This run uses the ASAP7 PDK with modified .lib files. The gates' delay, capacitance and power values were changed, so the results differ from those of the original ASAP7. The other PDK files (.lef, .gds, wire RC) are unchanged.

[src/rtl/fifo_cmd_pkg.sv]
// Shared opcodes, response codes and FSM state encoding for the UART-to-FIFO command sequencer.
package fifo_cmd_pkg;

    localparam logic [7:0] OP_WRITE    = 8'h30;
    localparam logic [7:0] OP_READ     = 8'h31;
    localparam logic [7:0] OP_STATUS   = 8'h32;
    localparam logic [7:0] OP_READ_ALL = 8'h33;

    localparam logic [7:0] RSP_ACK = 8'h06;
    localparam logic [7:0] RSP_NAK = 8'h15;

    typedef enum logic [2:0] {
        StIdle,
        StWaitData,
        StPop,
        StPopLat,
        StSend,
        StSendWait
    } state_e;

    // Status byte: {overrun, full, empty, occupancy[4:0]}.
    function automatic logic [7:0] status_byte(logic ovr, logic full, logic empty,
                                               logic [4:0] cnt);
        return {ovr, full, empty, cnt};
    endfunction

endpackage

[src/rtl/fifo_cmd_timeout.sv]
// Loadable down-counter bounding the wait for the data byte that follows a WRITE opcode.
module fifo_cmd_timeout #(
    parameter int unsigned TIMEOUT_CYC = 1041670
) (
    input  logic clk,
    input  logic rst,
    input  logic load,
    input  logic en,
    output logic expire
);

    localparam int unsigned W = (TIMEOUT_CYC > 1) ? $clog2(TIMEOUT_CYC) : 1;
    localparam logic [W-1:0] LOAD_VAL = W'(TIMEOUT_CYC - 1);

    logic [W-1:0] cnt_q;

    always_ff @(posedge clk) begin
        if (rst) begin
            cnt_q <= '0;
        end else if (load) begin
            cnt_q <= LOAD_VAL;
        end else if (en && (cnt_q != '0)) begin
            cnt_q <= cnt_q - 1'b1;
        end
    end

    // Fires on the TIMEOUT_CYC-th enabled cycle after a load.
    assign expire = en && (cnt_q == '0);

endmodule

[src/rtl/fifo_cmd_sequencer.sv]
// Decodes UART opcodes, sequences FIFO pushes/pops and returns response bytes over UART TX.
module fifo_cmd_sequencer
    import fifo_cmd_pkg::*;
#(
    parameter int unsigned DEPTH       = 7,
    parameter int unsigned CNT_W       = 3,
    parameter int unsigned TIMEOUT_CYC = 1041670
) (
    input  logic             clk,
    input  logic             rst,
    input  logic             rx_valid,
    input  logic [7:0]       rx_data,
    output logic             tx_start,
    output logic [7:0]       tx_data,
    input  logic             tx_busy,
    input  logic             fifo_full,
    input  logic             fifo_empty,
    input  logic [CNT_W-1:0] fifo_count,
    output logic             fifo_wr_en,
    output logic [7:0]       fifo_wr_data,
    output logic             fifo_rd_en,
    input  logic [7:0]       fifo_rd_data,
    output logic             overrun
);

    state_e     state_q, state_d;
    logic [7:0] tx_data_q, tx_data_d;
    logic       tx_start_q, tx_start_d;
    logic       wr_en_q, wr_en_d;
    logic [7:0] wr_data_q, wr_data_d;
    logic       rd_en_q, rd_en_d;
    logic       overrun_q, overrun_d;
    logic       burst_q, burst_d;
    logic       rd_pend_q, rd_pend_d;
    logic       to_load, to_en, to_expire;

    fifo_cmd_timeout #(
        .TIMEOUT_CYC (TIMEOUT_CYC)
    ) u_timeout (
        .clk    (clk),
        .rst    (rst),
        .load   (to_load),
        .en     (to_en),
        .expire (to_expire)
    );

    always_comb begin
        state_d    = state_q;
        tx_data_d  = tx_data_q;
        tx_start_d = 1'b0;
        wr_en_d    = 1'b0;
        wr_data_d  = wr_data_q;
        rd_en_d    = 1'b0;
        overrun_d  = overrun_q;
        burst_d    = burst_q;
        rd_pend_d  = rd_pend_q;
        to_load    = 1'b0;
        to_en      = 1'b0;

        unique case (state_q)
            StIdle: begin
                if (rx_valid) begin
                    case (rx_data)
                        OP_WRITE: begin
                            to_load = 1'b1;
                            state_d = StWaitData;
                        end
                        OP_READ: begin
                            if (fifo_empty) begin
                                tx_data_d = RSP_NAK;
                                state_d   = StSend;
                            end else begin
                                state_d = StPop;
                            end
                        end
                        OP_STATUS: begin
                            tx_data_d = status_byte(overrun_q, fifo_full, fifo_empty,
                                                    5'(fifo_count));
                            overrun_d = 1'b0;
                            state_d   = StSend;
                        end
                        OP_READ_ALL: begin
                            if (fifo_empty) begin
                                tx_data_d = RSP_NAK;
                                state_d   = StSend;
                            end else begin
                                burst_d = 1'b1;
                                state_d = StPop;
                            end
                        end
                        default: begin
                            tx_data_d = RSP_NAK;
                            state_d   = StSend;
                        end
                    endcase
                end
            end
            StWaitData: begin
                to_en = 1'b1;
                // A byte arriving on the expiry cycle still counts as the data byte.
                if (rx_valid) begin
                    if (fifo_full) begin
                        tx_data_d = RSP_NAK;
                    end else begin
                        wr_en_d   = 1'b1;
                        wr_data_d = rx_data;
                        tx_data_d = RSP_ACK;
                    end
                    state_d = StSend;
                end else if (to_expire) begin
                    tx_data_d = RSP_NAK;
                    state_d   = StSend;
                end
            end
            StPop: begin
                rd_en_d   = 1'b1;
                rd_pend_d = 1'b1;
                state_d   = StPopLat;
            end
            StPopLat: begin
                state_d = StSend;
            end
            StSend: begin
                // The strobe is registered, so popped data lands one cycle after POP_LAT.
                if (rd_pend_q) begin
                    tx_data_d = fifo_rd_data;
                    rd_pend_d = 1'b0;
                end
                tx_start_d = 1'b1;
                state_d    = StSendWait;
            end
            StSendWait: begin
                // tx_start_q marks the pulse cycle, before tx_busy has had a chance to rise.
                if (!tx_start_q && !tx_busy) begin
                    if (burst_q && !fifo_empty) begin
                        state_d = StPop;
                    end else begin
                        burst_d = 1'b0;
                        state_d = StIdle;
                    end
                end
            end
            default: begin
                state_d = StIdle;
            end
        endcase

        if (rx_valid && (state_q inside {StPop, StPopLat, StSend, StSendWait})) begin
            overrun_d = 1'b1;
        end
    end

    always_ff @(posedge clk) begin
        if (rst) begin
            state_q    <= StIdle;
            tx_data_q  <= '0;
            tx_start_q <= 1'b0;
            wr_en_q    <= 1'b0;
            wr_data_q  <= '0;
            rd_en_q    <= 1'b0;
            overrun_q  <= 1'b0;
            burst_q    <= 1'b0;
            rd_pend_q  <= 1'b0;
        end else begin
            state_q    <= state_d;
            tx_data_q  <= tx_data_d;
            tx_start_q <= tx_start_d;
            wr_en_q    <= wr_en_d;
            wr_data_q  <= wr_data_d;
            rd_en_q    <= rd_en_d;
            overrun_q  <= overrun_d;
            burst_q    <= burst_d;
            rd_pend_q  <= rd_pend_d;
        end
    end

    // Strobes are masked by rst so an aborted command never leaks a pulse.
    assign tx_start     = tx_start_q & ~rst;
    assign fifo_wr_en   = wr_en_q & ~rst;
    assign fifo_rd_en   = rd_en_q & ~rst;
    assign tx_data      = tx_data_q;
    assign fifo_wr_data = wr_data_q;
    assign overrun      = overrun_q;

    assert property (@(posedge clk) disable iff (rst) !(fifo_wr_en && fifo_rd_en));
    assert property (@(posedge clk) disable iff (rst) 32'(fifo_count) <= DEPTH);

endmodule

[config.mk]
export PLATFORM = asap7
export DESIGN_NAME = fifo_cmd_sequencer
export DESIGN_NICKNAME = d
export VERILOG_FILES = /design/src/rtl/fifo_cmd_pkg.sv /design/src/rtl/fifo_cmd_timeout.sv /design/src/rtl/fifo_cmd_sequencer.sv
export SDC_FILE = /design/constraint.sdc
export NUM_CORES = 1
export LEC_CHECK = 0
export BC_NLDM_LIB_FILES = /design/modified/asap7sc7p5t_AO_RVT_FF_nldm_211120.lib /design/modified/asap7sc7p5t_INVBUF_RVT_FF_nldm_220122.lib /design/modified/asap7sc7p5t_OA_RVT_FF_nldm_211120.lib /design/modified/asap7sc7p5t_SIMPLE_RVT_FF_nldm_211120.lib /design/modified/asap7sc7p5t_SEQ_RVT_FF_nldm_220123.lib
export BUFFER_PORTS_ARGS = -buffer_cell BUFx4_ASAP7_75t_R
export CAP_MARGIN = 10
export CORE_UTILIZATION = 45
export CORNER = BC
export DETAILED_ROUTE_END_ITERATION = 10
export GPL_ROUTABILITY_DRIVEN = 0
export PLACE_DENSITY = 0.76
export SLEW_MARGIN = 20
export SYNTH_ARGS = -nofsm -noshare
export SYNTH_HDL_FRONTEND = slang
export SYNTH_SLANG_ARGS = --single-unit
[constraint.sdc]
# times in ps, capacitances in fF
create_clock -name clk -period 940 [get_ports clk]
set_input_delay 282 -clock clk [delete_from_list [all_inputs] [get_ports clk]]
set_output_delay 282 -clock clk [all_outputs]
set_load 0.5 [all_outputs]
[asap7_excerpts/config.mk]
# From asap7/config.mk (excerpt)
# The design's config.mk overrides what is set with ?=.
export DONT_USE_CELLS          = *x1p*_ASAP7* *xp*_ASAP7*
export DONT_USE_CELLS          += SDF* ICG*
export IO_PLACER_H             ?= M4
export IO_PLACER_V             ?= M5
export PLACE_DENSITY ?= 0.60
export MIN_ROUTING_LAYER       ?= M2
export MIN_CLK_ROUTING_LAYER   ?= M4
export MAX_ROUTING_LAYER       ?= M7
[asap7_excerpts/tech.lef]
# From asap7/lef/asap7_tech_1x_201209.lef (excerpt)
LAYER M1
  TYPE ROUTING ;
  DIRECTION VERTICAL ;
  PITCH 0.036 ;
  WIDTH 0.018 ;
END M1
LAYER M2
  TYPE ROUTING ;
  DIRECTION HORIZONTAL ;
  WIDTH 0.018 ;
  PITCH 0.045 0.036 ;
END M2
LAYER M3
  TYPE ROUTING ;
  DIRECTION VERTICAL ;
  PITCH 0.036 ;
  WIDTH 0.018 ;
END M3
LAYER M4
  TYPE ROUTING ;
  DIRECTION HORIZONTAL ;
  PITCH 0.048 ;
  WIDTH 0.024 ;
END M4
LAYER M5
  TYPE ROUTING ;
  DIRECTION VERTICAL ;
  PITCH 0.048 ;
  WIDTH 0.024 ;
END M5
LAYER M6
  TYPE ROUTING ;
  DIRECTION HORIZONTAL ;
  PITCH 0.064 ;
  WIDTH 0.032 ;
END M6
LAYER M7
  TYPE ROUTING ;
  DIRECTION VERTICAL ;
  PITCH 0.064 ;
  WIDTH 0.032 ;
  TYPE ROUTING ;
  DIRECTION VERTICAL ;
END M7
# From asap7/lef/asap7sc7p5t_28_R_1x_220121a.lef (excerpt)
SITE asap7sc7p5t
  CLASS CORE ;
  SIZE 0.054 BY 0.270 ;
END asap7sc7p5t
[asap7_excerpts/setRC.tcl]
# From asap7/setRC.tcl (excerpt)
# kohm/um and fF/um, for estimates until the routed wires are extracted.
set_layer_rc -layer M2 -resistance 4.62311E-02 -capacitance 1.84542E-01
set_layer_rc -layer M3 -resistance 3.63251E-02 -capacitance 1.53955E-01
set_layer_rc -layer M4 -resistance 2.03083E-02 -capacitance 1.89434E-01
set_layer_rc -layer M5 -resistance 1.93005E-02 -capacitance 1.71593E-01
set_layer_rc -layer M6 -resistance 1.18619E-02 -capacitance 1.76146E-01
set_layer_rc -layer M7 -resistance 1.25311E-02 -capacitance 1.47030E-01
set_wire_rc -signal -resistance 3.23151E-02 -capacitance 1.73323E-01
set_wire_rc -clock -resistance 5.13971E-02 -capacitance 1.44549E-01
[asap7_excerpts/modified/cells.lib]
/* modified .lib: these are not the original PDK's values */
/* Excerpt of the modified library that the flow read. It holds, for a selection of cell families,
   the type with the most total area after synthesis (run 1). Some cells of the worst setup path
   after synthesis (run 1) are included. Some of that path's arcs have their delay table, with only
   the index points near the path's slews and loads. The other tables are samples, cut to their
   first index points. All files have the units and conditions of the first. Everything else is left
   out. */
/* /design/modified/asap7sc7p5t_AO_RVT_FF_nldm_211120.lib (modified) */
library (asap7sc7p5t_AO_RVT_FF_nldm_211120) {
  delay_model : table_lookup;
  capacitive_load_unit (1,ff);
  leakage_power_unit : "1pW";
  time_unit : "1ps";
  voltage_unit : "1V";
  nom_voltage : 0.77;
  lu_table_template (delay_template_7x7_x1) {
    variable_1 : input_net_transition;
    variable_2 : total_output_net_capacitance;
  }
  cell (AO21x1_ASAP7_75t_R) {
    area : 0.08748;
    leakage_power () {
      value : 186.174;
    }
    pin (Y) {
      direction : output;
      function : "(A1 * A2) + (B)";
      max_capacitance : 46.08;
      timing () {
        related_pin : "A1";
        timing_sense : positive_unate;
        timing_type : combinational;
        cell_rise (delay_template_7x7_x1) {
          index_1 ("5, 10, 20");
          index_2 ("0.72, 1.44");
          values ( \
            "12.6747, 15.0129", \
            "13.5772, 15.9192", \
            "15.0714, 17.4562" \
          );
        }
      }
    }
    pin (A1) {
      direction : input;
      capacitance : 0.657208;
    }
    pin (A2) {
      direction : input;
      capacitance : 0.672223;
    }
    pin (B) {
      direction : input;
      capacitance : 0.672531;
    }
  }
}
/* /design/modified/asap7sc7p5t_INVBUF_RVT_FF_nldm_220122.lib (modified) */
library (asap7sc7p5t_INVBUF_RVT_FF_nldm_211120) {
  lu_table_template (delay_template_7x7_x1) {
    variable_1 : input_net_transition;
    variable_2 : total_output_net_capacitance;
  }
  cell (BUFx2_ASAP7_75t_R) {
    area : 0.0729;
    leakage_power () {
      value : 129.598;
    }
    pin (Y) {
      direction : output;
      function : "A";
      max_capacitance : 92.16;
      timing () {
        related_pin : "A";
        timing_sense : positive_unate;
        timing_type : combinational;
        cell_rise (delay_template_7x7_x1) {
          index_1 ("5, 10, 20");
          index_2 ("2.88, 5.76, 11.52, 23.04, 46.08");
          values ( \
            "16.6604, 21.1716, 29.7076, 46.488, 79.9197", \
            "18.3501, 22.8641, 31.3985, 48.1743, 81.6018", \
            "21.3402, 25.8427, 34.376, 51.1636, 84.587" \
          );
        }
      }
    }
    pin (A) {
      direction : input;
      capacitance : 0.605894;
    }
  }
  cell (INVx1_ASAP7_75t_R) {
    area : 0.04374;
    leakage_power () {
      value : 52.8382;
    }
    pin (Y) {
      direction : output;
      function : "!A";
      max_capacitance : 46.08;
      timing () {
        related_pin : "A";
        timing_sense : negative_unate;
        timing_type : combinational;
        cell_rise (delay_template_7x7_x1) {
          index_1 ("5, 10");
          index_2 ("0.72, 1.44");
          values ( \
            "5.35398, 7.38976", \
            "6.87759, 9.12331" \
          );
        }
      }
    }
    pin (A) {
      direction : input;
      capacitance : 0.950365;
    }
  }
}
/* /design/modified/asap7sc7p5t_OA_RVT_FF_nldm_211120.lib (modified) */
library (asap7sc7p5t_OA_RVT_FF_nldm_211120) {
  lu_table_template (delay_template_7x7_x1) {
    variable_1 : input_net_transition;
    variable_2 : total_output_net_capacitance;
  }
  power_lut_template (power_template_7x7_x1) {
    variable_1 : input_transition_time;
    variable_2 : total_output_net_capacitance;
  }
  cell (OA211x2_ASAP7_75t_R) {
    area : 0.11664;
    leakage_power () {
      value : 147.226;
    }
    pin (Y) {
      direction : output;
      function : "(A1 * B * C) + (A2 * B * C)";
      max_capacitance : 92.16;
      timing () {
        related_pin : "A1";
        timing_sense : positive_unate;
        timing_type : combinational;
        cell_rise (delay_template_7x7_x1) {
          index_1 ("5, 10, 20");
          index_2 ("1.44, 2.88");
          values ( \
            "26.5218, 30.4736", \
            "28.4668, 32.2875", \
            "32.2116, 36.125" \
          );
        }
      }
      internal_power () {
        related_pin : "C";
        when : "(!A1 * A2 * B)";
        rise_power (power_template_7x7_x1) {
          index_1 ("5, 10, 20");
          index_2 ("1.44, 2.88, 5.76");
          values ( \
            "0.186241, 0.191109, 0.198603", \
            "0.184514, 0.189217, 0.196776", \
            "0.18237, 0.186344, 0.188662" \
          );
        }
      }
    }
    pin (A1) {
      direction : input;
      capacitance : 0.535754;
    }
    pin (A2) {
      direction : input;
      capacitance : 0.564715;
    }
    pin (B) {
      direction : input;
      capacitance : 0.432647;
    }
    pin (C) {
      direction : input;
      capacitance : 0.442788;
    }
  }
}
/* /design/modified/asap7sc7p5t_SIMPLE_RVT_FF_nldm_211120.lib (modified) */
library (asap7sc7p5t_SIMPLE_RVT_FF_nldm_250407) {
  lu_table_template (delay_template_7x7) {
    variable_1 : input_net_transition;
    variable_2 : total_output_net_capacitance;
  }
  power_lut_template (power_template_7x7) {
    variable_1 : input_transition_time;
    variable_2 : total_output_net_capacitance;
  }
  cell (AND2x2_ASAP7_75t_R) {
    area : 0.08748;
    cell_leakage_power : 168.157;
    leakage_power () {
      value : 168.157;
    }
    pin (Y) {
      direction : output;
      function : "(A * B)";
      max_capacitance : 92.16;
      timing () {
        related_pin : "A";
        timing_sense : positive_unate;
        timing_type : combinational;
        cell_rise (delay_template_7x7) {
          index_1 ("5, 10, 20");
          index_2 ("1.44, 2.88, 5.76");
          values ( \
            "22.7227, 26.6135, 33.3252", \
            "24.2394, 28.1265, 34.8293", \
            "26.9461, 30.8538, 37.5765" \
          );
        }
      }
    }
    pin (A) {
      direction : input;
      capacitance : 0.565527;
    }
    pin (B) {
      direction : input;
      capacitance : 0.577011;
    }
  }
  cell (NAND2x1_ASAP7_75t_R) {
    area : 0.08748;
    cell_leakage_power : 140.204;
    leakage_power () {
      value : 140.204;
    }
    pin (Y) {
      direction : output;
      function : "(!A) + (!B)";
      max_capacitance : 46.08;
      timing () {
        related_pin : "A";
        timing_sense : negative_unate;
        timing_type : combinational;
        cell_rise (delay_template_7x7) {
          index_1 ("5, 10, 20");
          index_2 ("0.72, 1.44, 2.88");
          values ( \
            "11.2447, 14.1479, 19.7915", \
            "13.6213, 16.5419, 22.2239", \
            "17.8267, 21.3018, 27.2078" \
          );
        }
      }
      internal_power () {
        related_pin : "B";
        rise_power (power_template_7x7) {
          index_1 ("5, 10, 20");
          index_2 ("0.72, 1.44");
          values ( \
            "0.173525, 0.189719", \
            "0.158265, 0.172315", \
            "0.15287, 0.161275" \
          );
        }
      }
    }
    pin (A) {
      direction : input;
      capacitance : 1.48899;
    }
    pin (B) {
      direction : input;
      capacitance : 1.49116;
    }
  }
  cell (NOR2x1_ASAP7_75t_R) {
    area : 0.08748;
    cell_leakage_power : 67.8919;
    leakage_power () {
      value : 67.8919;
    }
    pin (Y) {
      direction : output;
      function : "(!A * !B)";
      max_capacitance : 46.08;
      timing () {
        related_pin : "B";
        timing_sense : negative_unate;
        timing_type : combinational;
        cell_fall (delay_template_7x7) {
          index_1 ("20, 40, 80, 160");
          index_2 ("0.72, 1.44");
          values ( \
            "10.6605, 13.8261", \
            "13.4506, 17.5654", \
            "17.1417, 22.5555", \
            "22.0829, 29.2203" \
          );
        }
      }
    }
    pin (A) {
      direction : input;
      capacitance : 1.38359;
    }
    pin (B) {
      direction : input;
      capacitance : 1.40232;
    }
  }
  cell (OR3x1_ASAP7_75t_R) {
    area : 0.08748;
    cell_leakage_power : 155.806;
    leakage_power () {
      value : 155.806;
    }
    pin (Y) {
      direction : output;
      function : "(A) + (B) + (C)";
      max_capacitance : 46.08;
      timing () {
        related_pin : "A";
        timing_sense : positive_unate;
        timing_type : combinational;
        cell_rise (delay_template_7x7) {
          index_1 ("5, 10, 20");
          index_2 ("0.72, 1.44");
          values ( \
            "14.9783, 18.0992", \
            "17.0883, 20.2131", \
            "19.9704, 23.1402" \
          );
        }
      }
    }
    pin (A) {
      direction : input;
      capacitance : 0.810582;
    }
    pin (B) {
      direction : input;
      capacitance : 0.760352;
    }
    pin (C) {
      direction : input;
      capacitance : 0.801372;
    }
  }
  cell (XNOR2x2_ASAP7_75t_R) {
    area : 0.16038;
    cell_leakage_power : 222.286;
    leakage_power () {
      value : 222.286;
    }
    pin (Y) {
      direction : output;
      function : "(A * B) + (!A * !B)";
      max_capacitance : 92.16;
      timing () {
        related_pin : "A";
        timing_sense : non_unate;
        timing_type : combinational;
        cell_rise (delay_template_7x7) {
          index_1 ("5, 10");
          index_2 ("1.44, 2.88");
          values ( \
            "32.7618, 36.3443", \
            "34.5873, 38.1783" \
          );
        }
      }
    }
    pin (A) {
      direction : input;
      capacitance : 1.24458;
    }
    pin (B) {
      direction : input;
      capacitance : 1.16649;
    }
  }
}
/* /design/modified/asap7sc7p5t_SEQ_RVT_FF_nldm_220123.lib (modified) */
library (asap7sc7p5t_SEQ_RVT_FF_nldm_220123) {
  lu_table_template (delay_template_7x7) {
    variable_1 : input_net_transition;
    variable_2 : total_output_net_capacitance;
  }
  power_lut_template (passive_power_template_7x1) {
    variable_1 : input_transition_time;
  }
  cell (DFFHQNx1_ASAP7_75t_R) {
    area : 0.2916;
    leakage_power () {
      value : 262.215;
    }
    pin (QN) {
      direction : output;
      function : "IQN";
      max_capacitance : 46.08;
      timing () {
        related_pin : "CLK";
        timing_sense : non_unate;
        timing_type : rising_edge;
        cell_rise (delay_template_7x7) {
          index_1 ("5, 10");
          index_2 ("0.72, 1.44");
          values ( \
            "52.3201, 57.4836", \
            "54.7581, 59.8599" \
          );
        }
      }
    }
    pin (CLK) {
      direction : input;
      capacitance : 0.621192;
      internal_power () {
        when : "(!D * !QN)";
        fall_power (passive_power_template_7x1) {
          index_1 ("5, 10");
          values ( \
            "0.817531, 0.810932" \
          );
        }
      }
    }
    pin (D) {
      direction : input;
      capacitance : 0.739406;
    }
    ff (IQN,IQNN) {
      clocked_on : "CLK";
      next_state : "!D";
    }
  }
}
(results with the modified .lib)
Cells and area after synthesis (run 1), for the excerpt's cell types
Cells by type: DFFHQNx1 (number 45, area 13.122 µm²); OA211x2 (number 24, area 2.799 µm²); NAND2x1 (number 22, area 1.925 µm²); AND2x2 (number 19, area 1.662 µm²); NOR2x1 (number 17, area 1.487 µm²); INVx1 (number 33, area 1.443 µm²); AO21x1 (number 15, area 1.312 µm²); XNOR2x2 (number 8, area 1.283 µm²); BUFx2 (number 16, area 1.166 µm²); OR3x1 (number 9, area 0.787 µm²); types not in the excerpt (21) (number 86, area 9.871 µm²); total (number 294, area 36.858 µm²).

Worst setup path after synthesis (run 1), arc by arc
No wires, ideal clock.

Path type: input -> output. Input arrival: 282.0 ps.

Arc by arc: BUFx2 (timing arc A->Y, edge in and out rise->rise, input slew 0.0 ps, output load 3.62 fF, arc delay 16.1 ps, output arrival 298.1 ps); BUFx2 (timing arc A->Y, edge in and out rise->rise, input slew 15.2 ps, output load 13.45 fF, arc delay 35.8 ps, output arrival 333.9 ps); NOR2x1 (timing arc B->Y, edge in and out rise->fall, input slew 46.9 ps, output load 0.50 fF, arc delay 12.8 ps, output arrival 346.7 ps).

Arrival time: 346.7 ps. Data required time: 658.0 ps. Setup slack: 311.3 ps.

(results with the modified .lib)
==> results of run 1 <==
==> cells in the final DEF (no fill, tap or decap), types with 8 or more instances in the layout <==
master / n
AND4x1: 14
OR3x1: 9
OA21x2: 18
OA211x2: 24
DFFHQNx1: 45
AO21x1: 15
AND2x2: 19
AND3x1: 13
NAND2x1: 22
BUFx4: 44
NOR2x1: 17
XNOR2x2: 8
INVx1: 33
==> metal layers <==
metal	vias up	global-route usage, %	share of wire (%)	routed length (um)
M3	147	14.4	48	339
M7	-	0	0	0
M6	0	0	0	0
M1	1099	-	-	-
M4	35	2.43	8.5	60
M2	1471	16.0	39	272
M5	0	2.32	4.4	31
==> power by group through the flow <==
stage	clock network, mW	registers [mW]	logic [mW]
finish	0.0429	0.115	0.106
global route	0.0453	0.115	0.111
global placement	0	0.118	0.105
CTS	0.0434	0.114	0.106
floorplan	0	0.113	0.0936
detailed placement	0	0.118	0.105
==> Yosys cell counts (all sizes together), types with 4 or more instances <==
| library cell | instances | area, um2 |
|---|---|---|
| OR3 | 10 | 0.889 |
| AND4 | 19 | 2.01 |
| NOR2 | 17 | 1.49 |
| AND3 | 14 | 1.34 |
| BUF | 18 | 1.40 |
| AND2 | 19 | 1.66 |
| OR5 | 4 | 0.467 |
| NAND2 | 23 | 2.07 |
| AOI21 | 5 | 0.583 |
| AO21 | 15 | 1.31 |
| DFFHQN | 45 | 13.1 |
| OA21 | 18 | 1.84 |
| OA211 | 24 | 2.80 |
| AOI211 | 5 | 0.875 |
| AND5 | 5 | 0.583 |
| XNOR2 | 8 | 1.28 |
| INV | 33 | 1.44 |
| NAND3 | 4 | 0.642 |
==> worst register-to-register path, stage by stage (launching register included) <==
cell	delay, ps
DFFHQNx1	128
INVx1	31
OR3x1	55
OR3x1	108
NAND2x1	40
OA211x2	35
==> registers in the layout, indices dropped and copies added, names as in the netlist <==
| signal | flops |
|---|---|
| tx_data | 8 |
| wr_en_q | 1 |
| rd_pend_q | 1 |
| overrun | 1 |
| u_timeout.cnt_q | 20 |
| fifo_wr_data | 8 |
| rd_en_q | 1 |
| state_q | 3 |
| burst_q | 1 |
| tx_start_q | 1 |
==> through the flow <==
stage / setup slack [ps] / power (mW)
3_3_place_gp: 308 / 0.222
5_1_grt: 305 / 0.272
6_report: 307 / 0.263
3_5_place_dp: 308 / 0.223
4_1_cts: 308 / 0.263
2_1_floorplan: 311 / 0.206
==> cells by family after synthesis <==
| family | share of synthesized area (%) |
|---|---|
| compound gates | 21.7 |
| xor+xnor | 3.48 |
| buf+inv | 7.71 |
| flops | 35.6 |
| simple gates | 31.5 |
==> worst paths after layout <==
path / to / depth (start not counted)
worst min-delay path: tx_data[6] / 1
worst max-delay path: fifo_wr_en / 3
worst min register to register: tx_data[6] / 1
worst max register to register: fifo_wr_data[0] / 5
==> area by class of cell <==
type	instances	area share [%]
multi-input cells	198	48.8
flip-flops and latches	45	30.7
repair buffers	44	10.5
well taps	66	4.50
inverters	33	3.37
clock buffers	7	2.15
==> impl_results.md, run 1 <==
* Clk pwr share at 16.3%
* Placed Cells at 386
* Required time at the worst-slack endpoint at 658 ps
* DRT iter0 DRCs at 76
* Status: finished clean
* Final Hold Slack at 64.0 ps
* Filler cell count at 447
* Overflow after GRT at 0
* Routed Antenna Nets at 0
* Critical Setup Path Class: input port to output pin
* Core area at 80.4 um2
* Placement Cell Area at 41.9 um2
* Clk Latency, worst-skew pair at 49 ps
* Worst Clk Skew at 6.32 ps
* Crit path launch: rst
* Max transition margin at 39.1%
* Post-CTS Setup Bufs at 0
* Hold Path Class: flop to flop
* Post-synthesis sequential area ratio at 35.6%
* Post-Layout Cell Count at 393
* Vias at 2752
* Final Util at 53.3%
* Dpl hpwl at 522 um
* Internal power at 0.162 mW
* Synth cell types at 31
* Share of cells above drive strength 1 at 39.4%
* RR Startpoint: state_q[2]
* Leak at 47.8 nW
* Main synth FF type: DFFHQNx1
* Arrival time at the worst endpoint at 351 ps
* Power density over the cells at 6150 nW/um2
* Drt total wl at 703 um
* Sw Ratio at 38.4%
* First-pass GRT wire length at 1.18 mm
* Cts hold-fix bufs at 0
* IO Port Bufs at 44
* Area growth, synth to finish at 16.1%
* H-tree depth at 2
* Routed wire length per instance at 1.79 um
* I/O pin count at 45
* Cell row count at 33
* Final hold violations at 0
* Peak supply drop at 1.31 mV
* Clock Sinks at 45
* Max-cap violations at 0
* Unrepaired setup endpoints after global routing: false
* Worst-path clk slew at 40 ps
* Final Cell Area at 42.8 um2
* Die extent in x at 11.1 um
* Drt pass-1 iters at 4
* Tot GR Track Use at 7.23%
* Synth warn at 1
* CP delay by family, top: buffers and inverters
* Worst Path Max Fanout at 13
* Tmin final at 633 ps
* Worst path max stage delay at 30 ps
* Reg power frac at 43.5%
* Initial Util at 45.9%
* Worst path buffer plus inverter count at 2
* Async S/R FF share, synth at 0%
* Final Cycle Share at 67.3%
* Pin count of the biggest net entering global routing at 29
* Setup Viol. Count Final at 0
* CTS tree: done
* Slew @ Worst Pin at 195 ps
* # diodes at 0
* Multi-input gate area at 20.9 um2
* DRC at 0
* Fmax at 1580 MHz
* Reg-to-reg setup timing slack at 529 ps
* Die Y at 11.1 um
* Net switching power at 0.101 mW
* Ordered cell list for the critical path: BUFx4, NOR2x1, BUFx4
* Avg Cell Area, Syn at 0.125 um2
* Register area at 13.1 um2
* Slowest stage cell on the critical path: BUFx4
* Total CTS buffers at 5
* CTS resizes at 0
* Final Max Tran Viols at 0
* Logic pwr share at 40.2%
* Mapped Area at 36.9 um2
* FF+latch count, synth at 45
* Net Count, Synth at 319
* Min-Delay Startpoint: tx_data[6]
* CTS root buffer: BUFx2
* Sum of negative setup slack at 0 ps
* Startpoint Class: input port
* Crit. End Element: output pin
* Nets@finish at 352
* Syn Inst Count at 294
* CP dominant cell by count: BUFx4
* Vias in the first global route at 2722
* Die area at 122 um2
* Routed vias/inst at 7.00
* Bufs on Longest Clock Path at 2
No activity file was read; power rests on OpenSTA's default activity.
==> run 2: changes to the inputs <==
clock period = 601 ps   (was 940 ps; I/O delays follow)
(results with the modified .lib)
==> run 2 against run 1 <==
- cell count unchanged
- power up 52%
- setup slack worse by 140 ps
- critical path depth unchanged
- register-to-register slack worse by 340 ps
- clock skew down 1.2 ps
- first-iteration DRC count down 14%
- non-clock buffer count unchanged
- worst hold slack better by 0.38 ps
- flip-flop and latch count unchanged
- routed wire length up 0.85%
- highest routed layer unchanged
==> impl_results.md, run 2 (synthesized netlist as in run 1, its figures left out) <==
* Post-CTS Setup Bufs at 0
* Setup WS pre-CTS at 140 ps
* H-tree depth at 2
* CTS resizes at 0
* Bufs on Longest Clock Path at 2
* Critical Setup Path Class: input port to output pin
* Max transition margin at 39.1%
* Setup crit end: fifo_wr_en
* Most frequent cells in the layout: 45 x DFFHQNx1, 45 x BUFx4, 33 x INVx1, 24 x OA211x2, 22 x NAND2x1
* CTS tree: done
* Initial Util at 45.9%
* Crit. End Element: output pin
* Register area at 13.1 um2
* Hold Path Class: flop to flop
* Peak supply drop at 2.04 mV
* First-pass GRT wire length at 1.15 mm
* Final Util at 52.8%
* FF-to-FF End: fifo_wr_data[6]
* CTS root buffer: BUFx2
* Overflow after GRT at 0
* Routed wire length per instance at 1.80 um
* Routed wl M4 at 53 um
* Total CTS buffers at 5
* Leak at 47.2 nW
* Area growth, synth to finish at 15.2%
* Max reg flops at 20
* Hold path depth at 1
* Startpoint Class: input port
* Required time at the worst-slack endpoint at 421 ps
* Power density over the cells at 9390 nW/um2
* Vias at 2716
* Tmin final at 430 ps
* IO Port Bufs at 44
* Share of cells above drive strength 1 at 39.4%
* Filler cell count at 424
* Top reg by flops: u_timeout.cnt_q
* Worst Clk Skew at 5.13 ps
* Routed vias/inst at 6.91
* Post-Layout Cell Count at 393
* Final Max Tran Viols at 0
* Die extent in x at 11.1 um
* Unrepaired setup endpoints after global routing: false
* Drt total wl at 709 um
* Arrival time at the worst endpoint at 250 ps
* RR Startpoint: state_q[2]
* Cts hold-fix bufs at 0
* Nets@finish at 352
* Placed Cells at 386
* DRC at 0
* Die Y at 11.1 um
* Setup Viol. Count Final at 0
* Final Cycle Share at 71.6%
* I/O pin count at 45
* Dpl hpwl at 529 um
* DRT iter0 DRCs at 65
* Reg-to-reg setup timing slack at 191 ps
* M3 wire length at 351 um
* Fmax at 2320 MHz
* Max-cap violations at 0
* # diodes at 0
* Final worst slack at 171 ps
* Cell row count at 33
* Vias in the first global route at 2609
* Crit path launch: rst
* Multi-input gate area at 20.9 um2
* Clock Sinks at 45
* Worst R2R Path Depth at 5
* Worst Path Max Fanout at 13
* Routed Antenna Nets at 0
* Core area at 80.4 um2
* Slew @ Worst Pin at 195 ps
* Sum of negative setup slack at 0 ps
* Pin count of the biggest net entering global routing at 29
* Power, Total at 0.399 mW
* Tot GR Track Use at 7.18%
* Final hold violations at 0
* Drt pass-1 iters at 3
* Status: finished clean
* Die area at 122 um2
* Clk Latency, worst-skew pair at 47 ps
* M2 wire length at 274 um
* Worst-path clk slew at 34 ps
[run 2: cell type report]
| class | instances | share of cell area, % |
|---|---|---|
| clock buffer | 7 | 1.37 |
| sequential | 45 | 30.9 |
| multi-input combinational | 198 | 49.2 |
| timing repair buffer | 44 | 10.6 |
| tap | 66 | 4.53 |
| inverter | 33 | 3.40 |
[run 2: report_power, final]
group          internal [mW]  total [mW]  switching [mW]  leakage [nW]
Sequential             0.158       0.179          0.0206          12.8
Combinational         0.0702       0.167          0.0970          33.9
Clock                 0.0127      0.0525          0.0397         0.567
[run 2: how the worst min path moves through the flow]
stage                           from         end  slack (ps)
after floorplan           tx_data[2]  tx_data[2]          58
after global placement    tx_data[6]  tx_data[6]          60
after detailed placement  tx_data[2]  tx_data[2]          60
after CTS                 tx_data[2]  tx_data[2]          64
after global routing      tx_data[6]  tx_data[6]          66
final                     tx_data[2]  tx_data[2]          64
[run 2: stage by stage]
stage | hold WS, ps | area, um2
2_1_floorplan | 58.1 | 36.9
3_3_place_gp | 60.4 | 41.9
3_5_place_dp | 60.1 | 41.9
4_1_cts | 63.8 | 42.5
5_1_grt | 66.4 | 42.5
6_report | 64.4 | 42.5
[run 2: per-layer routing]
layer  vias to the layer above  track usage [%]  share of wire (%)
M2                        1450             15.9                 39
M3                         130             14.4                 50
M1                        1099                -                  -
M7                           -                0                  0
M5                           0             2.18                4.2
M6                           0                0                  0
M4                          37             2.53                7.5
[run 2: critical path, cell delays in order]
cell and delay (ps):
BUFx4 31, NOR2x1 14, BUFx4 23
==> run 3: changes to the inputs <==
ABC_AREA = 1   (was default)
PLACE_DENSITY = 0.78   (was 0.76)
clock period = 350 ps   (was 601 ps; I/O delays follow)
(results with the modified .lib)
==> run 3 against run 2 <==
- power grew to 2.7 times the previous value
- sequential power grew 79%
- combinational power grew to 3.9 times the previous value
- register-to-register slack lost 160 ps
- count of clock-buffer cells in the layout is the same
- area after synthesis grew 17%
- via count grew 13%
- design area grew 21%
- clock power grew 84%
- core utilization grew 1.2 points
- sequential share of layout area shrank 5.3 points
- largest cell class unchanged
- largest power group is now combinational cells
==> impl_results.md, run 3 <==
* CTS tree: done
* Tot GR Track Use at 7.21%
* Worst R2R Path Depth at 9
* Area growth, synth to finish at 18.6%
* DRT iter0 DRCs at 54
* Total CTS buffers at 5
* Core area at 95.0 um2
* RR Startpoint: u_timeout.cnt_q[0]
* Bufs on Longest Clock Path at 2
* Max transition margin at 67.1%
* Clk Latency, worst-skew pair at 48 ps
* Commonest cells in the netlist: 64 x INVx1, 50 x AOI21x1, 45 x DFFHQNx1
* Status: finished clean
* Dpl hpwl at 634 um
* Peak supply drop at 4.68 mV
* Synth top area share at 30.3%
* Final hold violations at 0
* FF+latch count, synth at 45
* Main synth FF type: DFFHQNx1
* First-pass GRT wire length at 1.31 mm
* Nets@finish at 450
* Net Count, Synth at 392
* Final Max Tran Viols at 0
* Post-synthesis sequential area ratio at 30.3%
* Synth area leader: DFFHQNx1
* # diodes at 0
* Setup crit end: u_timeout.cnt_q[15]
* Routed wire length per instance at 1.55 um
* Async S/R FF share, synth at 0%
* Max-cap violations at 0
* Avg Cell Area, Syn at 0.118 um2
* Reg-to-reg setup timing slack at 27 ps
* Cell row count at 36
* CTS root buffer: BUFx2
* Commonest non-fill, non-tap cell in the layout: INVx1
* Hold Path Class: flop to flop
* Initial Util at 45.5%
* Most common cell in the synthesized netlist: INVx1
* Drt total wl at 774 um
* Routed Antenna Nets at 0
* Max reg flops at 20
* FF-to-FF End: u_timeout.cnt_q[15]
* Synth cell types at 28
* Worst Path Max Fanout at 11
* DRC at 0
* Slew @ Worst Pin at 105 ps
* Die Y at 11.8 um
* Unrepaired setup endpoints after global routing: false
* H-tree depth at 2
* Worst-path clk slew at 38 ps
* Most frequent cells in the layout: 64 x INVx1, 50 x AOI21x1, 45 x DFFHQNx1, 45 x BUFx4, 44 x NOR2x1
* I/O pin count at 45
* Clock Sinks at 45
* Syn Inst Count at 367
* Largest cells by area after synthesis: DFFHQNx1 30%, AOI21x1 13%, NOR2x1 8.9%
* Die extent in x at 11.8 um
* Mapped Area at 43.2 um2
* Worst Clk Skew at 4.96 ps
* Final Cycle Share at 92.2%
* IO Port Bufs at 44
* Sum of negative setup slack at 0 ps
* Pin count of the biggest net entering global routing at 23
* Crit. End Element: flop
* Die area at 139 um2
* Setup Viol. Count Final at 0
* Tmin final at 323 ps
* Fmax at 3100 MHz
* Overflow after GRT at 0
* Required time at the worst-slack endpoint at 382 ps
* Synth warn at 1
* Vias at 3079
* Critical Setup Path Class: flop to flop
* Arrival time at the worst endpoint at 354 ps
* Leak at 57.0 nW
* Vias in the first global route at 2980
* Crit path launch: u_timeout.cnt_q[0]
* Share of cells above drive strength 1 at 25.6%
* Routed vias/inst at 6.18
* Power density over the cells at 20900 nW/um2
* Startpoint Class: flop
* Drt pass-1 iters at 2
* Top reg by flops: u_timeout.cnt_q
* Power, Total at 1.07 mW
run 3: cell types whose count changed after synthesis, sizes merged, moves of 18 or more:
cell and change:
AOI21 +45, NOR2 +29, INV +32, AND4 -18, AO21 +18
run 3: stage by stage:
step	hold slack, ps	utilization [%]	cell area (um2)	std cells	setup WS (ps)
after global routing	68.8	54.0	51.3	498	14.3
after floorplan	62.7	-	43.2	367	9.09
final	67.4	54.0	51.3	498	27.1
after detailed placement	64.2	52.9	50.3	486	1.64
after global placement	63.9	52.9	50.3	486	4.35
after CTS	67.7	53.8	51.1	496	0.512
run 3: cell type report:
cell class | count | area, um2
Clock inverter | 1 | 0.0729
Tap cell | 72 | 2.10
Timing Repair Buffer | 70 | 6.88
Multi-Input combinational cell | 238 | 25.7
Sequential cell | 45 | 13.1
Fill cell | 494 | 43.7
Clock buffer | 7 | 0.583
Inverter | 65 | 2.87
run 3: cell families (layout without fill, tap and decap cells):
logic type / count (synthesis) / count (layout) / share of synthesized area [%]
flip-flops: 45 / 45 / 30.3
AO/OA/AOI/OAI: 125 / 125 / 34.3
buffers and inverters: 84 / 143 / 10.3
XOR/XNOR: 1 / 1 / 0.371
AND/OR/NAND/NOR: 112 / 112 / 24.7
run 3: routing by layer:
| metal | wire [um] | track usage, % | vias to the layer above |
|---|---|---|---|
| M7 | 0 | 0 | - |
| M5 | 23 | 2.23 | 0 |
| M4 | 81 | 2.79 | 19 |
| M2 | 302 | 16.1 | 1635 |
| M6 | 0 | 0 | 0 |
| M3 | 367 | 14.1 | 114 |
| M1 | - | - | 1311 |
run 3: what timing repair did:
action,in CTS,in global routing
setup buffers,2,2
endpoints found under the setup margin,3,3
pin swaps,0,2
hold endpoints to repair,0,0
gates resized for setup,0,1
hold buffers,0,0
run 3: worst max-delay path, cell delays in order (launching register included):
cell and delay (ps):
DFFHQNx1 79, NAND2x2 35, NOR2x2 29, NAND2x2 30, NOR2x2 24, AOI21x1 27
INVx3 24, NOR2x1 28, NOR2x1 17, AOI21x1 10
run 3: worst min-delay path by stage:
| stage | from | endpoint | slack [ps] | depth (start not counted) |
|---|---|---|---|---|
| after detailed placement | tx_data[2] | tx_data[2] | 64 | 3 |
| after global routing | rst | burst_q | 69 | 2 |
| after CTS | tx_data[2] | tx_data[2] | 68 | 3 |
| after floorplan | overrun | overrun | 63 | 2 |
| after global placement | tx_data[3] | tx_data[3] | 64 | 3 |
| final | tx_data[2] | tx_data[2] | 67 | 3 |
run 3: where the power goes:
part | total, mW | leakage [nW] | switching, mW | internal, mW
combinational | 0.654 | 43.5 | 0.454 | 0.200
clock | 0.0967 | 0.646 | 0.0735 | 0.0232
sequential | 0.320 | 12.8 | 0.0298 | 0.290
